File: src/rtl/mux_pkg.sv
// Shared definitions for the mux/counter front-end arbiter.
package mux_pkg;

  localparam int unsigned ADDR_W         = 3;
  localparam int unsigned MAX_CH         = 1 << ADDR_W;
  localparam int unsigned DEFAULT_NUM_CH = 7;

  typedef enum logic [1:0] {
    IDLE  = 2'd0,
    GRANT = 2'd1,
    GAP   = 2'd2
  } arb_state_e;

  // Next channel index after idx, wrapping at n.
  function automatic logic [ADDR_W-1:0] wrap_inc(input logic [ADDR_W-1:0] idx,
                                                 input int unsigned        n);
    if (32'(idx) >= n - 1) return '0;
    return idx + 1'b1;
  endfunction

endpackage

File: src/rtl/mux_scan_arbiter_rr_pick.sv
// Round-robin candidate search: first set request at or after ptr, wrapping.
module rr_pick
  import mux_pkg::*;
#(
  parameter int unsigned NUM_CH = DEFAULT_NUM_CH
) (
  input  logic [NUM_CH-1:0] req,
  input  logic [ADDR_W-1:0] ptr,
  output logic              any,
  output logic [ADDR_W-1:0] idx
);

  logic [MAX_CH-1:0] req_pad;
  int unsigned       cand;

  // Walk channels starting from ptr; the first hit wins.
  always_comb begin
    any     = 1'b0;
    idx     = '0;
    cand    = 0;
    req_pad = '0;
    req_pad[NUM_CH-1:0] = req;
    for (int unsigned i = 0; i < NUM_CH; i++) begin
      cand = 32'(ptr) + i;
      if (cand >= NUM_CH) cand = cand - NUM_CH;
      if (!any && req_pad[cand[ADDR_W-1:0]]) begin
        any = 1'b1;
        idx = cand[ADDR_W-1:0];
      end
    end
  end

endmodule

File: src/rtl/mux_scan_arbiter.sv
// Round-robin owner of the shared 7:1 mux: grants one requester at a time,
// bounds each grant by MAX_HOLD cycles and inserts one dead cycle between owners.
module mux_scan_arbiter
  import mux_pkg::*;
#(
  parameter  int unsigned NUM_CH   = DEFAULT_NUM_CH,
  parameter  int unsigned MAX_HOLD = 8,
  localparam int unsigned HW       = $clog2(MAX_HOLD + 1)
) (
  input  logic              clk,
  input  logic              rst_n,
  input  logic              en,
  input  logic [NUM_CH-1:0] req,
  output logic [NUM_CH-1:0] gnt,
  output logic [ADDR_W-1:0] addr,
  output logic              busy,
  output logic              timeout
);

  arb_state_e        state_q, state_d;
  logic [NUM_CH-1:0] gnt_q, gnt_d;
  logic [ADDR_W-1:0] addr_q, addr_d;
  logic              busy_q, busy_d;
  logic              timeout_q, timeout_d;
  logic [ADDR_W-1:0] ptr_q, ptr_d;
  logic [HW-1:0]     hold_q, hold_d;

  logic              pick_any;
  logic [ADDR_W-1:0] pick_idx;
  logic [MAX_CH-1:0] pick_onehot;
  logic [MAX_CH-1:0] req_pad;
  logic              owner_req;

  rr_pick #(.NUM_CH(NUM_CH)) u_pick (
    .req (req),
    .ptr (ptr_q),
    .any (pick_any),
    .idx (pick_idx)
  );

  assign pick_onehot = MAX_CH'(1) << pick_idx;

  // Owner's request bit, with unused high channels padded to zero.
  always_comb begin
    req_pad = '0;
    req_pad[NUM_CH-1:0] = req;
    owner_req = req_pad[addr_q];
  end

  // Next-state, grant and hold-counter logic.
  always_comb begin
    state_d   = state_q;
    gnt_d     = gnt_q;
    addr_d    = addr_q;
    busy_d    = busy_q;
    timeout_d = 1'b0;
    ptr_d     = ptr_q;
    hold_d    = hold_q;
    case (state_q)
      IDLE, GAP: begin
        gnt_d  = '0;
        busy_d = 1'b0;
        if (en && pick_any) begin
          state_d = GRANT;
          gnt_d   = pick_onehot[NUM_CH-1:0];
          addr_d  = pick_idx;
          busy_d  = 1'b1;
          hold_d  = '0;
        end else begin
          state_d = IDLE;
        end
      end
      GRANT: begin
        hold_d = hold_q + 1'b1;
        // Release has priority over timeout when both happen together.
        if (!owner_req) begin
          state_d = GAP;
          gnt_d   = '0;
          busy_d  = 1'b0;
          ptr_d   = wrap_inc(addr_q, NUM_CH);
        end else if (hold_q == HW'(MAX_HOLD - 1)) begin
          state_d   = GAP;
          gnt_d     = '0;
          busy_d    = 1'b0;
          timeout_d = 1'b1;
          ptr_d     = wrap_inc(addr_q, NUM_CH);
        end
      end
      default: begin
        state_d = IDLE;
        gnt_d   = '0;
        busy_d  = 1'b0;
      end
    endcase
  end

  // State and output registers.
  always_ff @(posedge clk or negedge rst_n) begin
    if (!rst_n) begin
      state_q   <= IDLE;
      gnt_q     <= '0;
      addr_q    <= '0;
      busy_q    <= 1'b0;
      timeout_q <= 1'b0;
      ptr_q     <= '0;
      hold_q    <= '0;
    end else begin
      state_q   <= state_d;
      gnt_q     <= gnt_d;
      addr_q    <= addr_d;
      busy_q    <= busy_d;
      timeout_q <= timeout_d;
      ptr_q     <= ptr_d;
      hold_q    <= hold_d;
    end
  end

  assign gnt     = gnt_q;
  assign addr    = addr_q;
  assign busy    = busy_q;
  assign timeout = timeout_q;

endmodule

File: config.mk
export PLATFORM = ihp-sg13g2
export DESIGN_NAME = mux_scan_arbiter
export DESIGN_NICKNAME = d
export VERILOG_FILES = /design/src/rtl/mux_pkg.sv /design/src/rtl/mux_scan_arbiter_rr_pick.sv /design/src/rtl/mux_scan_arbiter.sv
export SDC_FILE = /design/constraint.sdc
export NUM_CORES = 1
export LEC_CHECK = 0
export CORE_MARGIN = 22
export CORE_UTILIZATION = 40
export CTS_CLUSTER_SIZE = 4
export DETAILED_ROUTE_END_ITERATION = 12
export DONT_BUFFER_PORTS = 1
export PLACE_DENSITY = 0.56
export SLEW_MARGIN = 20
export SYNTH_ARGS = -nofsm -noshare
export SYNTH_HDL_FRONTEND = slang
export SYNTH_SLANG_ARGS = --single-unit
File: constraint.sdc
create_clock -name clk -period 2.9 [get_ports clk]
set_input_delay 0.87 -clock clk [delete_from_list [all_inputs] [get_ports clk]]
set_output_delay 0.87 -clock clk [all_outputs]
set_load 0.1 [all_outputs]
==> results of run 1 <==
-- synthesized netlist by cell type (all sizes together) --
library cell	n
or4	2
nand3b	1
dfrbpq	20
nor3	8
mux4	2
a21oi	18
and2	10
a21o	5
mux2	10
and3	2
a22oi	9
nor2	30
or3	2
nand4	3
inv	11
o21ai	32
nor2b	9
xnor2	2
nor4	2
nand2b	19
nand3	11
a221oi	12
and4	2
buf	14
or2	9
nand2	30
-- layout make-up --
| class | instances | area (sq um) | area share [%] |
|---|---|---|---|
| clock buffer | 5 | 72.58 | 2.041 |
| multi-input combinational | 230 | 2304 | 64.80 |
| inverter | 11 | 61.69 | 1.735 |
| timing repair buffer | 19 | 137.9 | 3.878 |
| sequential | 20 | 979.8 | 27.55 |
-- state kept, by name, summed over array words and instances, names as in the netlist --
name     count
state_q      2
gnt          7
addr         3
timeout      1
hold_q       4
ptr_q        3
-- critical path, delay by kind of cell --
kind / cells / cell delay (ns)
compound gates: 3 / 0.71
simple gates: 5 / 0.67
buf+inv: 1 / 0.18
-- cells by family (layout without fill, tap and decap cells) --
family | count (synthesis) | in the layout | share of synthesized area [%]
DFF | 20 | 20 | 27.75
muxes | 12 | 12 | 7.298
and+or+nand+nor | 140 | 140 | 34.79
buffers and inverters | 25 | 35 | 6.989
xor gates and xnor gates | 2 | 2 | 0.8223
AOI/OAI and AO/OA | 76 | 76 | 22.35
-- worst max-delay path by stage --
stage           start        end  slack [ns]  depth (start not counted)
3_5_place_dp   req[1]  hold_q[0]        0.39                          9
4_1_cts        req[1]  hold_q[3]        0.59                          9
2_1_floorplan  req[3]  hold_q[3]        0.57                         11
6_report       req[1]  hold_q[0]        0.55                          9
5_1_grt        req[1]  hold_q[0]        0.42                          9
3_3_place_gp   req[1]  hold_q[0]        0.39                          9
-- power groups by stage --
stage / Clock (mW) / Sequential [mW] / Combinational [mW]
detailed placement: 0 / 0.808 / 1.07
CTS: 0.124 / 0.804 / 1.08
global route: 0.132 / 0.813 / 1.21
global placement: 0 / 0.810 / 1.09
floorplan: 0 / 0.774 / 0.892
finish: 0.120 / 0.800 / 1.09
-- per-layer routing --
metal | GRT usage, % | vias up | routed length, microns
Metal5 | 0 | - | 0
Metal4 | 0 | 0 | 208
Metal3 | 8.951 | 34 | 3561
Metal2 | 13.48 | 903 | 3801
Metal1 | - | 1017 | -
-- per-stage QoR --
stage	total power, mW	std cells	worst slack (ns)	hold slack (ns)	instance area [sq um]
global placement	1.901	280	0.3854	0.2795	3484
global route	2.150	285	0.4194	0.3013	3556
detailed placement	1.882	280	0.3924	0.2778	3484
floorplan	1.666	275	0.5685	0.2619	3531
CTS	2.007	285	0.5879	0.2889	3556
finish	2.013	285	0.5465	0.2854	3556
==> impl_metrics.env, run 1 <==
export IMPL_ctsResizeCount=0
export IMPL_cp_required_ns=2.97
export IMPL_cpMaxStageDelayCell="o21ai_1"
export IMPL_overflow=0
export IMPL_reg2reg_slack_ns=0.60
export IMPL_dieHeight_microns=138.0
export IMPL_place_gp_congestion=0.4803
export IMPL_final_util_pct=41.88
export IMPL_postCtsSetupRepairBufs=0
export IMPL_port_buffers=0
export IMPL_vdd_drop_max_v=0.003300
export IMPL_htree_levels=2
export IMPL_hold_depth=1
export IMPL_finalCritPeriodShare_pct=81.16
export IMPL_final_setup_viol_count=0
export IMPL_gr_usage_all_layers_pct=5.473
export IMPL_swShare_pct=48.67
export IMPL_die_w_microns=138.0
export IMPL_drive_above_1_share_pct=3.509
export IMPL_path_class="input port to flip-flop"
export IMPL_rows=24
export IMPL_routedWlPerCell_microns=26.57
export IMPL_fanout_violations=0
export IMPL_nets=297
export IMPL_p_per_area_mw_per_mm2=566.1
export IMPL_pwr_share_seq_pct=39.7
export IMPL_antenna_found_initial=0
export IMPL_taps=0
export IMPL_crit_chain="nor2b_1, o21ai_1, nand3_1, a21oi_1, nand4_1, o21ai_1, buf_1, nand3_1, nand2b_1"
export IMPL_worstPathMaxFanout=7
export IMPL_seq_area_frac_synth_pct=27.75
export IMPL_worstSetupStartpointType="input port"
export IMPL_reg2reg_depth=11
export IMPL_cts_made_buffers=5
export IMPL_r2r_start="ptr_q[0]"
export IMPL_synthCells=275
export IMPL_hold_class="flip-flop to flip-flop"
export IMPL_mostFrequentLayoutCell="o21ai_1"
export IMPL_postCtsHoldBufs=0
export IMPL_status="finished clean"
export IMPL_slew_headroom_pct=77.87
export IMPL_max_cap_violations=0
export IMPL_final_cell_mix="32 x o21ai_1, 30 x nor2_1, 29 x nand2_1, 20 x dfrbpq_1, 19 x buf_1"
export IMPL_drv_slew=0
export IMPL_fill_cells=541
export IMPL_grt_pass1_vias=1924
export IMPL_syn_nets=285
export IMPL_grt_max_degree=21
export IMPL_worst_pin_slew_ns=0.5550
export IMPL_min_period_ns=2.354
export IMPL_hpwl_microns=6134
export IMPL_p_leak_nw=320.0
export IMPL_antenna_left=0
export IMPL_yosys_register_bits=20
export IMPL_drt_iter0_drc=133
export IMPL_drt_pass1_iterations=4
export IMPL_clkTransAtPathRegs_ns=0.04
export IMPL_floorplan_initialDensity_pct=41.58
export IMPL_syn2layout_area_growth_pct=0.7193
export IMPL_syn_cell_area_sq_mm=0.003531
export IMPL_cts_tree="built"
export IMPL_grt_pass1_wl_microns=12150
export IMPL_p_int_mw=1.033
export IMPL_tns_ns=0
export IMPL_drc=0
export IMPL_via_count=1954
export IMPL_rsz0062_at_grt="false"
export IMPL_hold_end="timeout"
export IMPL_design_die_area_sq_mm=0.01903
export IMPL_cts_root_buf="buf_4"
export IMPL_r2r_end="gnt[0]"
export IMPL_viasPerCell=6.856
export IMPL_synth_top_cell_area_share_pct=27.75
export IMPL_combPwrFrac_pct=54.3
export IMPL_clkPwrFrac_pct=5.9
export IMPL_cpPeakStageDelay_ns=0.35
export IMPL_clk_latency_ns=0.18
export IMPL_end_kind="flip-flop"
export IMPL_hold_viol=0
export IMPL_cts_sinks=20
export IMPL_synth_area_leaders="dfrbpq_1 28%, o21ai_1 8.2%, nor2_1 6.2%, nand2_1 6.0%, mux2_1 5.1%"
export IMPL_p_sw_mw=0.9798
export IMPL_wirelength_microns=7572
export IMPL_synth_top_cell_by_area="dfrbpq_1"
export IMPL_core_area_sq_mm=0.008491
export IMPL_worstHoldStart="hold_q[3]"
export IMPL_critPathArrivalTime_ns=2.42
export IMPL_ys_warn_count=1
export IMPL_avgSynthCellArea_sq_um=12.84
export IMPL_clock_skew_ns=0.003386
export IMPL_ys_types=33
export IMPL_ios=22
export IMPL_max_clock_freq_ghz=0.4249
export IMPL_antennaDiodeCount=0
export IMPL_clock_path_buffers=2
Power figures use the tool's default switching activity.
==> inputs of run 2 (changes only) <==
--- a/config.mk
+++ b/config.mk
@@ -5,6 +5,7 @@
 export SDC_FILE = /design/constraint.sdc
 export NUM_CORES = 1
 export LEC_CHECK = 0
+export ABC_AREA = 1
 export CORE_MARGIN = 22
 export CORE_UTILIZATION = 40
 export CTS_CLUSTER_SIZE = 4
==> constraint.sdc (replaced) <==
create_clock -name clk -period 2.3 [get_ports clk]
set_input_delay 0.69 -clock clk [delete_from_list [all_inputs] [get_ports clk]]
set_output_delay 0.69 -clock clk [all_outputs]
set_load 0.1 [all_outputs]
==> run 2 against run 1 <==
Net effect:
- sequential share of layout area down 0.75 points
- wire length up 3.4%
- design area up 2.8%
- critical path depth up 4
- synthesized cell count up 25%
- utilization up 1.2 points
- non-clock buffer count down 7
- area after synthesis up 0.10%
==> impl_metrics.env, run 2 <==
export IMPL_status="finished clean"
export IMPL_avgSynthCellArea_sq_um=10.30
export IMPL_yosys_register_bits=20
export IMPL_postCtsSetupRepairBufs=0
export IMPL_die_w_microns=138
export IMPL_clock_path_buffers=2
export IMPL_port_buffers=0
export IMPL_routedWlPerCell_microns=21.88
export IMPL_core_area_sq_mm=0.008491
export IMPL_fill_cells=568
export IMPL_finalCritPeriodShare_pct=88.91
export IMPL_reg2reg_depth=13
export IMPL_cts_tree="built"
export IMPL_hold_end="timeout"
export IMPL_synth_area_leaders="dfrbpq_1 28%, nand2_1 22%, nor2_1 9.4%, inv_1 7.5%, nand3_1 7.4%"
export IMPL_overflow=0
export IMPL_viasPerCell=6.078
export IMPL_drt_iter0_drc=166
export IMPL_synth_top_cell_area_share_pct=27.72
export IMPL_rsz0062_at_grt="false"
export IMPL_cts_root_buf="buf_4"
export IMPL_synthCells=343
export IMPL_syn_nets=353
export IMPL_ys_flop_type="dfrbpq_1"
export IMPL_synth_top_cell_by_area="dfrbpq_1"
export IMPL_metal3_wirelength_microns=3892
export IMPL_multi_input_area_sq_mm=0.002234
export IMPL_r2r_end="hold_q[3]"
export IMPL_taps=0
export IMPL_yosysMostFrequentCell="nand2_1"
export IMPL_dieHeight_microns=138
export IMPL_nets=370
export IMPL_final_cell_mix="108 x nand2_1, 49 x inv_1, 45 x nor2_1, 29 x nand3_1, 25 x o21ai_1"
export IMPL_cts_sinks=20
export IMPL_syn2layout_area_growth_pct=3.440
export IMPL_placed_cells=353
export IMPL_clk_latency_ns=0.18
export IMPL_route_metal4_wl_microns=189
export IMPL_hold_class="flip-flop to flip-flop"
export IMPL_ys_warn_count=1
export IMPL_floorplan_initialDensity_pct=41.62
export IMPL_drt_pass1_iterations=4
export IMPL_syn_cell_area_sq_mm=0.003534
export IMPL_reg2reg_slack_ns=0.26
export IMPL_worst_pin_slew_ns=0.5343
export IMPL_grt_max_degree=21
export IMPL_ios=22
export IMPL_grt_pass1_wl_microns=12580
export IMPL_largest_reg_flops=7
export IMPL_seq_area_sq_um=979.8
export IMPL_hold_depth=1
export IMPL_antennaDiodeCount=0
export IMPL_gr_usage_all_layers_pct=5.625
export IMPL_path_class="flip-flop to flip-flop"
export IMPL_r2r_start="ptr_q[1]"
export IMPL_worstPathMaxFanout=8
export IMPL_rows=24
export IMPL_hold_viol=0
export IMPL_drive_above_1_share_pct=6.145
export IMPL_htree_levels=2
export IMPL_wirelength_microns=7832
export IMPL_cp_required_ns=2.35
export IMPL_max_clock_freq_ghz=0.4890
export IMPL_worstSetupStartpointType="flip-flop"
export IMPL_final_cells=358
export IMPL_max_cap_violations=0
export IMPL_antenna_left=0
export IMPL_end_kind="flip-flop"
export IMPL_hpwl_microns=6470
export IMPL_grt_pass1_vias=2086
export IMPL_design_die_area_sq_mm=0.01904
export IMPL_min_period_ns=2.045
export IMPL_cts_made_buffers=5
export IMPL_clock_skew_ns=0.002399
export IMPL_place_gp_congestion=0.4908
export IMPL_drc=0
export IMPL_critPathArrivalTime_ns=2.10
export IMPL_worstHoldStart="hold_q[3]"
export IMPL_antenna_found_initial=0
export IMPL_mostFrequentLayoutCell="nand2_1"
export IMPL_ys_types=21
export IMPL_drv_slew=0
export IMPL_fanout_violations=0
export IMPL_via_count=2176
export IMPL_synth_common_cells="108 x nand2_1, 49 x inv_1, 46 x nor2_1"
export IMPL_tns_ns=0
export IMPL_seq_area_frac_synth_pct=27.72
export IMPL_slew_headroom_pct=78.69
export IMPL_wl_metal2_microns=3750
export IMPL_clkTransAtPathRegs_ns=0.04
export IMPL_final_setup_viol_count=0
## run 2: cell types whose count changed after synthesis, moves of 7 or more
cell,change
nand2b_1,-13
nor2_1,+16
o21ai_1,-7
nand2_1,+79
or2_1,-9
inv_1,+39
nand3_1,+18
a22oi_1,-9
mux2_1,-10
a221oi_1,-11
and2_1,-9
## run 2: worst max path at each step
| stage | from | slack (ns) | endpoint |
|---|---|---|---|
| 6_report | ptr_q[1] | 0.26 | hold_q[3] |
| 2_1_floorplan | req[2] | 0.29 | gnt[0] |
| 5_1_grt | ptr_q[0] | 0.01 | gnt[2] |
| 4_1_cts | ptr_q[0] | 0.21 | gnt[2] |
| 3_5_place_dp | req[2] | 0.09 | gnt[2] |
| 3_3_place_gp | req[2] | 0.14 | gnt[0] |
## run 2: layout make-up
type                    instances  area share (%)
flip-flops and latches         20           26.80
inverters                      50           7.593
clock buffers                   5           1.985
repair buffers                 12           2.531
multi-input cells             271           61.09
## run 2: logic make-up after synthesis
logic type	synth area share, %
buffers and inverters	9.189
and+or+nand+nor	48.92
DFF	27.72
AOI/OAI and AO/OA	14.17
## run 2: critical path, stage by stage, from the launching register on
cell,delay [ns]
dfrbpq_1,0.28
nand2_2,0.11
inv_1,0.11
nor2_1,0.19
inv_1,0.08
nor2_1,0.16
nand3_1,0.11
nand2_1,0.11
nand4_1,0.23
nor2_2,0.13
nand2_1,0.09
nand2_2,0.10
nand2_2,0.10
o21ai_1,0.10
## run 2: stage by stage
stage / hold WS [ns] / util (%) / setup WS (ns) / instance area [sq um]
final: 0.2799 / 43.06 / 0.2550 / 3656
after global routing: 0.2951 / 43.06 / 0.01140 / 3656
after CTS: 0.2835 / 42.97 / 0.2103 / 3649
after detailed placement: 0.2716 / 42.12 / 0.09281 / 3576
after global placement: 0.2716 / 42.12 / 0.1396 / 3576
after floorplan: 0.2526 / - / 0.2948 / 3534
## run 2: metal layers
layer / part of all wire (%) / track usage, % / up-vias
Metal5: 0 / 0 / -
Metal4: 2.4 / 0 / 0
Metal3: 50 / 9.901 / 56
Metal2: 48 / 12.92 / 979
Metal1: - / - / 1141
## run 2: timing repair
action,4_1_cts,5_1_grt
endpoints found under the setup margin,0,8
hold buffers,0,0
endpoints found under the hold margin,0,0
gates resized for setup,0,3
Power of run 2 is left out: the tool's default activity adds up to more than one toggle a clock period on the data nets, which glitch-free logic cannot reach.
==> inputs of run 3 (changes only) <==
--- a/config.mk
+++ b/config.mk
@@ -6,6 +6,7 @@
 export NUM_CORES = 1
 export LEC_CHECK = 0
 export ABC_AREA = 1
+export CORE_ASPECT_RATIO = 0.5
 export CORE_MARGIN = 22
 export CORE_UTILIZATION = 40
 export CTS_CLUSTER_SIZE = 4
==> run 3 against run 2 <==
Net effect:
- worst setup slack lost 0.0051 ns
- global-route usage about the same
- sequential cell count unchanged
- clock-buffer cell count unchanged
- wire length rose by 0.82%
- maximum frequency shrank 0.25%
- design area barely moved
==> impl_metrics.env, run 3 (synthesis gave the netlist of run 2 again) <==
export IMPL_slew_headroom_pct=79.36
export IMPL_grt_pass1_vias=2148
export IMPL_max_clock_freq_ghz=0.4878
export IMPL_clock_path_buffers=2
export IMPL_fanout_violations=0
export IMPL_wirelength_microns=7896
export IMPL_r2r_start="ptr_q[0]"
export IMPL_timing_final_ws_setup_ns=0.2499
export IMPL_reg2reg_slack_ns=0.25
export IMPL_final_cells=357
export IMPL_place_gp_congestion=0.4920
export IMPL_routedWlPerCell_microns=22.12
export IMPL_hold_class="flip-flop to flip-flop"
export IMPL_rows=17
export IMPL_antenna_found_initial=0
export IMPL_cts_sinks=20
export IMPL_drive_above_1_share_pct=6.162
export IMPL_cpPeakStageDelay_ns=0.24
export IMPL_clock_skew_ns=0.002345
export IMPL_worst_path_dominant_cell_family="simple AND/OR/NAND/NOR gates"
export IMPL_path_common_cell="nor2_1"
export IMPL_dieHeight_microns=110.5
export IMPL_worst_pin_slew_ns=0.5176
export IMPL_overflow=0
export IMPL_critPathArrivalTime_ns=2.12
export IMPL_design_die_area_sq_mm=0.01955
export IMPL_nets=369
export IMPL_cts_root_buf="buf_4"
export IMPL_floorplan_initialDensity_pct=41.52
export IMPL_cts_tree="built"
export IMPL_drv_slew=0
export IMPL_max_cap_violations=0
export IMPL_port_buffers=0
export IMPL_path_class="flip-flop to flip-flop"
export IMPL_final_util_pct=42.92
export IMPL_placed_cells=350
export IMPL_tns_ns=0
export IMPL_drc=0
export IMPL_final_cell_mix="108 x nand2_1, 49 x inv_1, 45 x nor2_1, 29 x nand3_1, 25 x o21ai_1"
export IMPL_grt_pass1_wl_microns=13150
export IMPL_viasPerCell=6.020
export IMPL_cts_made_buffers=5
export IMPL_drt_iter0_drc=162
export IMPL_ios=22
export IMPL_clk_latency_ns=0.18
export IMPL_cp_required_ns=2.37
export IMPL_finalCritPeriodShare_pct=89.13
export IMPL_cpMaxStageDelayCell="dfrbpq_1"
export IMPL_crit_chain="buf_2, buf_1, a21oi_1, nor2_1, nand2_1, a21oi_1, nor2_1, inv_1, a21oi_2, buf_1, nand3_1, nor2_1, nor2_1, nand2_1, nor2_1, nand2_1, nor2_1, nand2_1, nand2_1"
export IMPL_mostFrequentLayoutCell="nand2_1"
export IMPL_drt_pass1_iterations=4
export IMPL_antenna_left=0
export IMPL_min_period_ns=2.050
export IMPL_largest_reg_flops=7
export IMPL_final_setup_viol_count=0
export IMPL_worstPathMaxFanout=8
export IMPL_via_count=2149
export IMPL_core_area_sq_mm=0.008513
export IMPL_fill_cells=576
export IMPL_htree_levels=2
export IMPL_taps=0
export IMPL_clkTransAtPathRegs_ns=0.04
export IMPL_grt_max_degree=21
export IMPL_worstHoldStart="hold_q[3]"
export IMPL_hold_end="timeout"
export IMPL_reg2reg_depth=19
export IMPL_gr_usage_all_layers_pct=5.649
export IMPL_rsz0062_at_grt="false"
export IMPL_hold_depth=1
export IMPL_hpwl_microns=6490
export IMPL_pre_cts_ws_ns=0.09779
export IMPL_syn2layout_area_growth_pct=3.388
export IMPL_hold_viol=0
export IMPL_critPathBufInv=4
export IMPL_postCtsHoldBufs=0
export IMPL_die_w_microns=176.9
export IMPL_r2r_end="gnt[2]"
export IMPL_status="finished clean"
export IMPL_end_kind="flip-flop"
export IMPL_worstSetupStartpointType="flip-flop"
export IMPL_antennaDiodeCount=0
[run 3: cell types whose count changed in the layout (fill, tap and decap cells not counted), sizes merged]
cell and delta:
buf -1
[run 3: final cells by class]
class                           instances  area [sq um]  area share [%]
Clock buffer                            5         72.58           1.986
Inverter                               50         277.6           7.597
Multi-Input combinational cell        271          2234           61.12
Sequential cell                        20         981.6           26.86
Timing Repair Buffer                   11         88.91           2.433
[run 3: worst max path at each step]
stage	startpoint	end	slack (ns)	depth (start not counted)
3_3_place_gp	req[2]	gnt[4]	0.14	19
6_report	ptr_q[0]	gnt[2]	0.25	19
5_1_grt	ptr_q[2]	gnt[2]	0.02	15
2_1_floorplan	req[2]	gnt[0]	0.29	16
4_1_cts	ptr_q[0]	gnt[2]	0.21	18
3_5_place_dp	req[2]	gnt[1]	0.1	19
[run 3: per-stage QoR]
stage | area [sq um] | hold WS (ns)
floorplan | 3534 | 0.2526
global placement | 3553 | 0.2666
detailed placement | 3553 | 0.2695
CTS | 3625 | 0.2810
global route | 3654 | 0.2981
finish | 3654 | 0.2778
[run 3: worst reg2reg max path: cells and delay by family, from the launching register on]
kind,cells,stage delay (ns)
AO/OA/AOI/OAI,3,0.27
buffers and inverters,4,0.46
flip-flops,1,0.24
AND/OR/NAND/NOR,12,0.97
[run 3: what timing repair did]
action                                  4_1_cts  5_1_grt
gates resized for setup                       0        3
setup buffers                                 0        2
endpoints found under the setup margin        0        8
[run 3: routing by layer]
layer | wire, microns | vias to the layer above | GRT usage, %
Metal1 | - | 1137 | -
Metal2 | 4022 | 976 | 13.90
Metal3 | 3651 | 36 | 9.240
Metal4 | 223 | 0 | 0
Metal5 | 0 | - | 0
Power of run 3 is left out for the same reason.
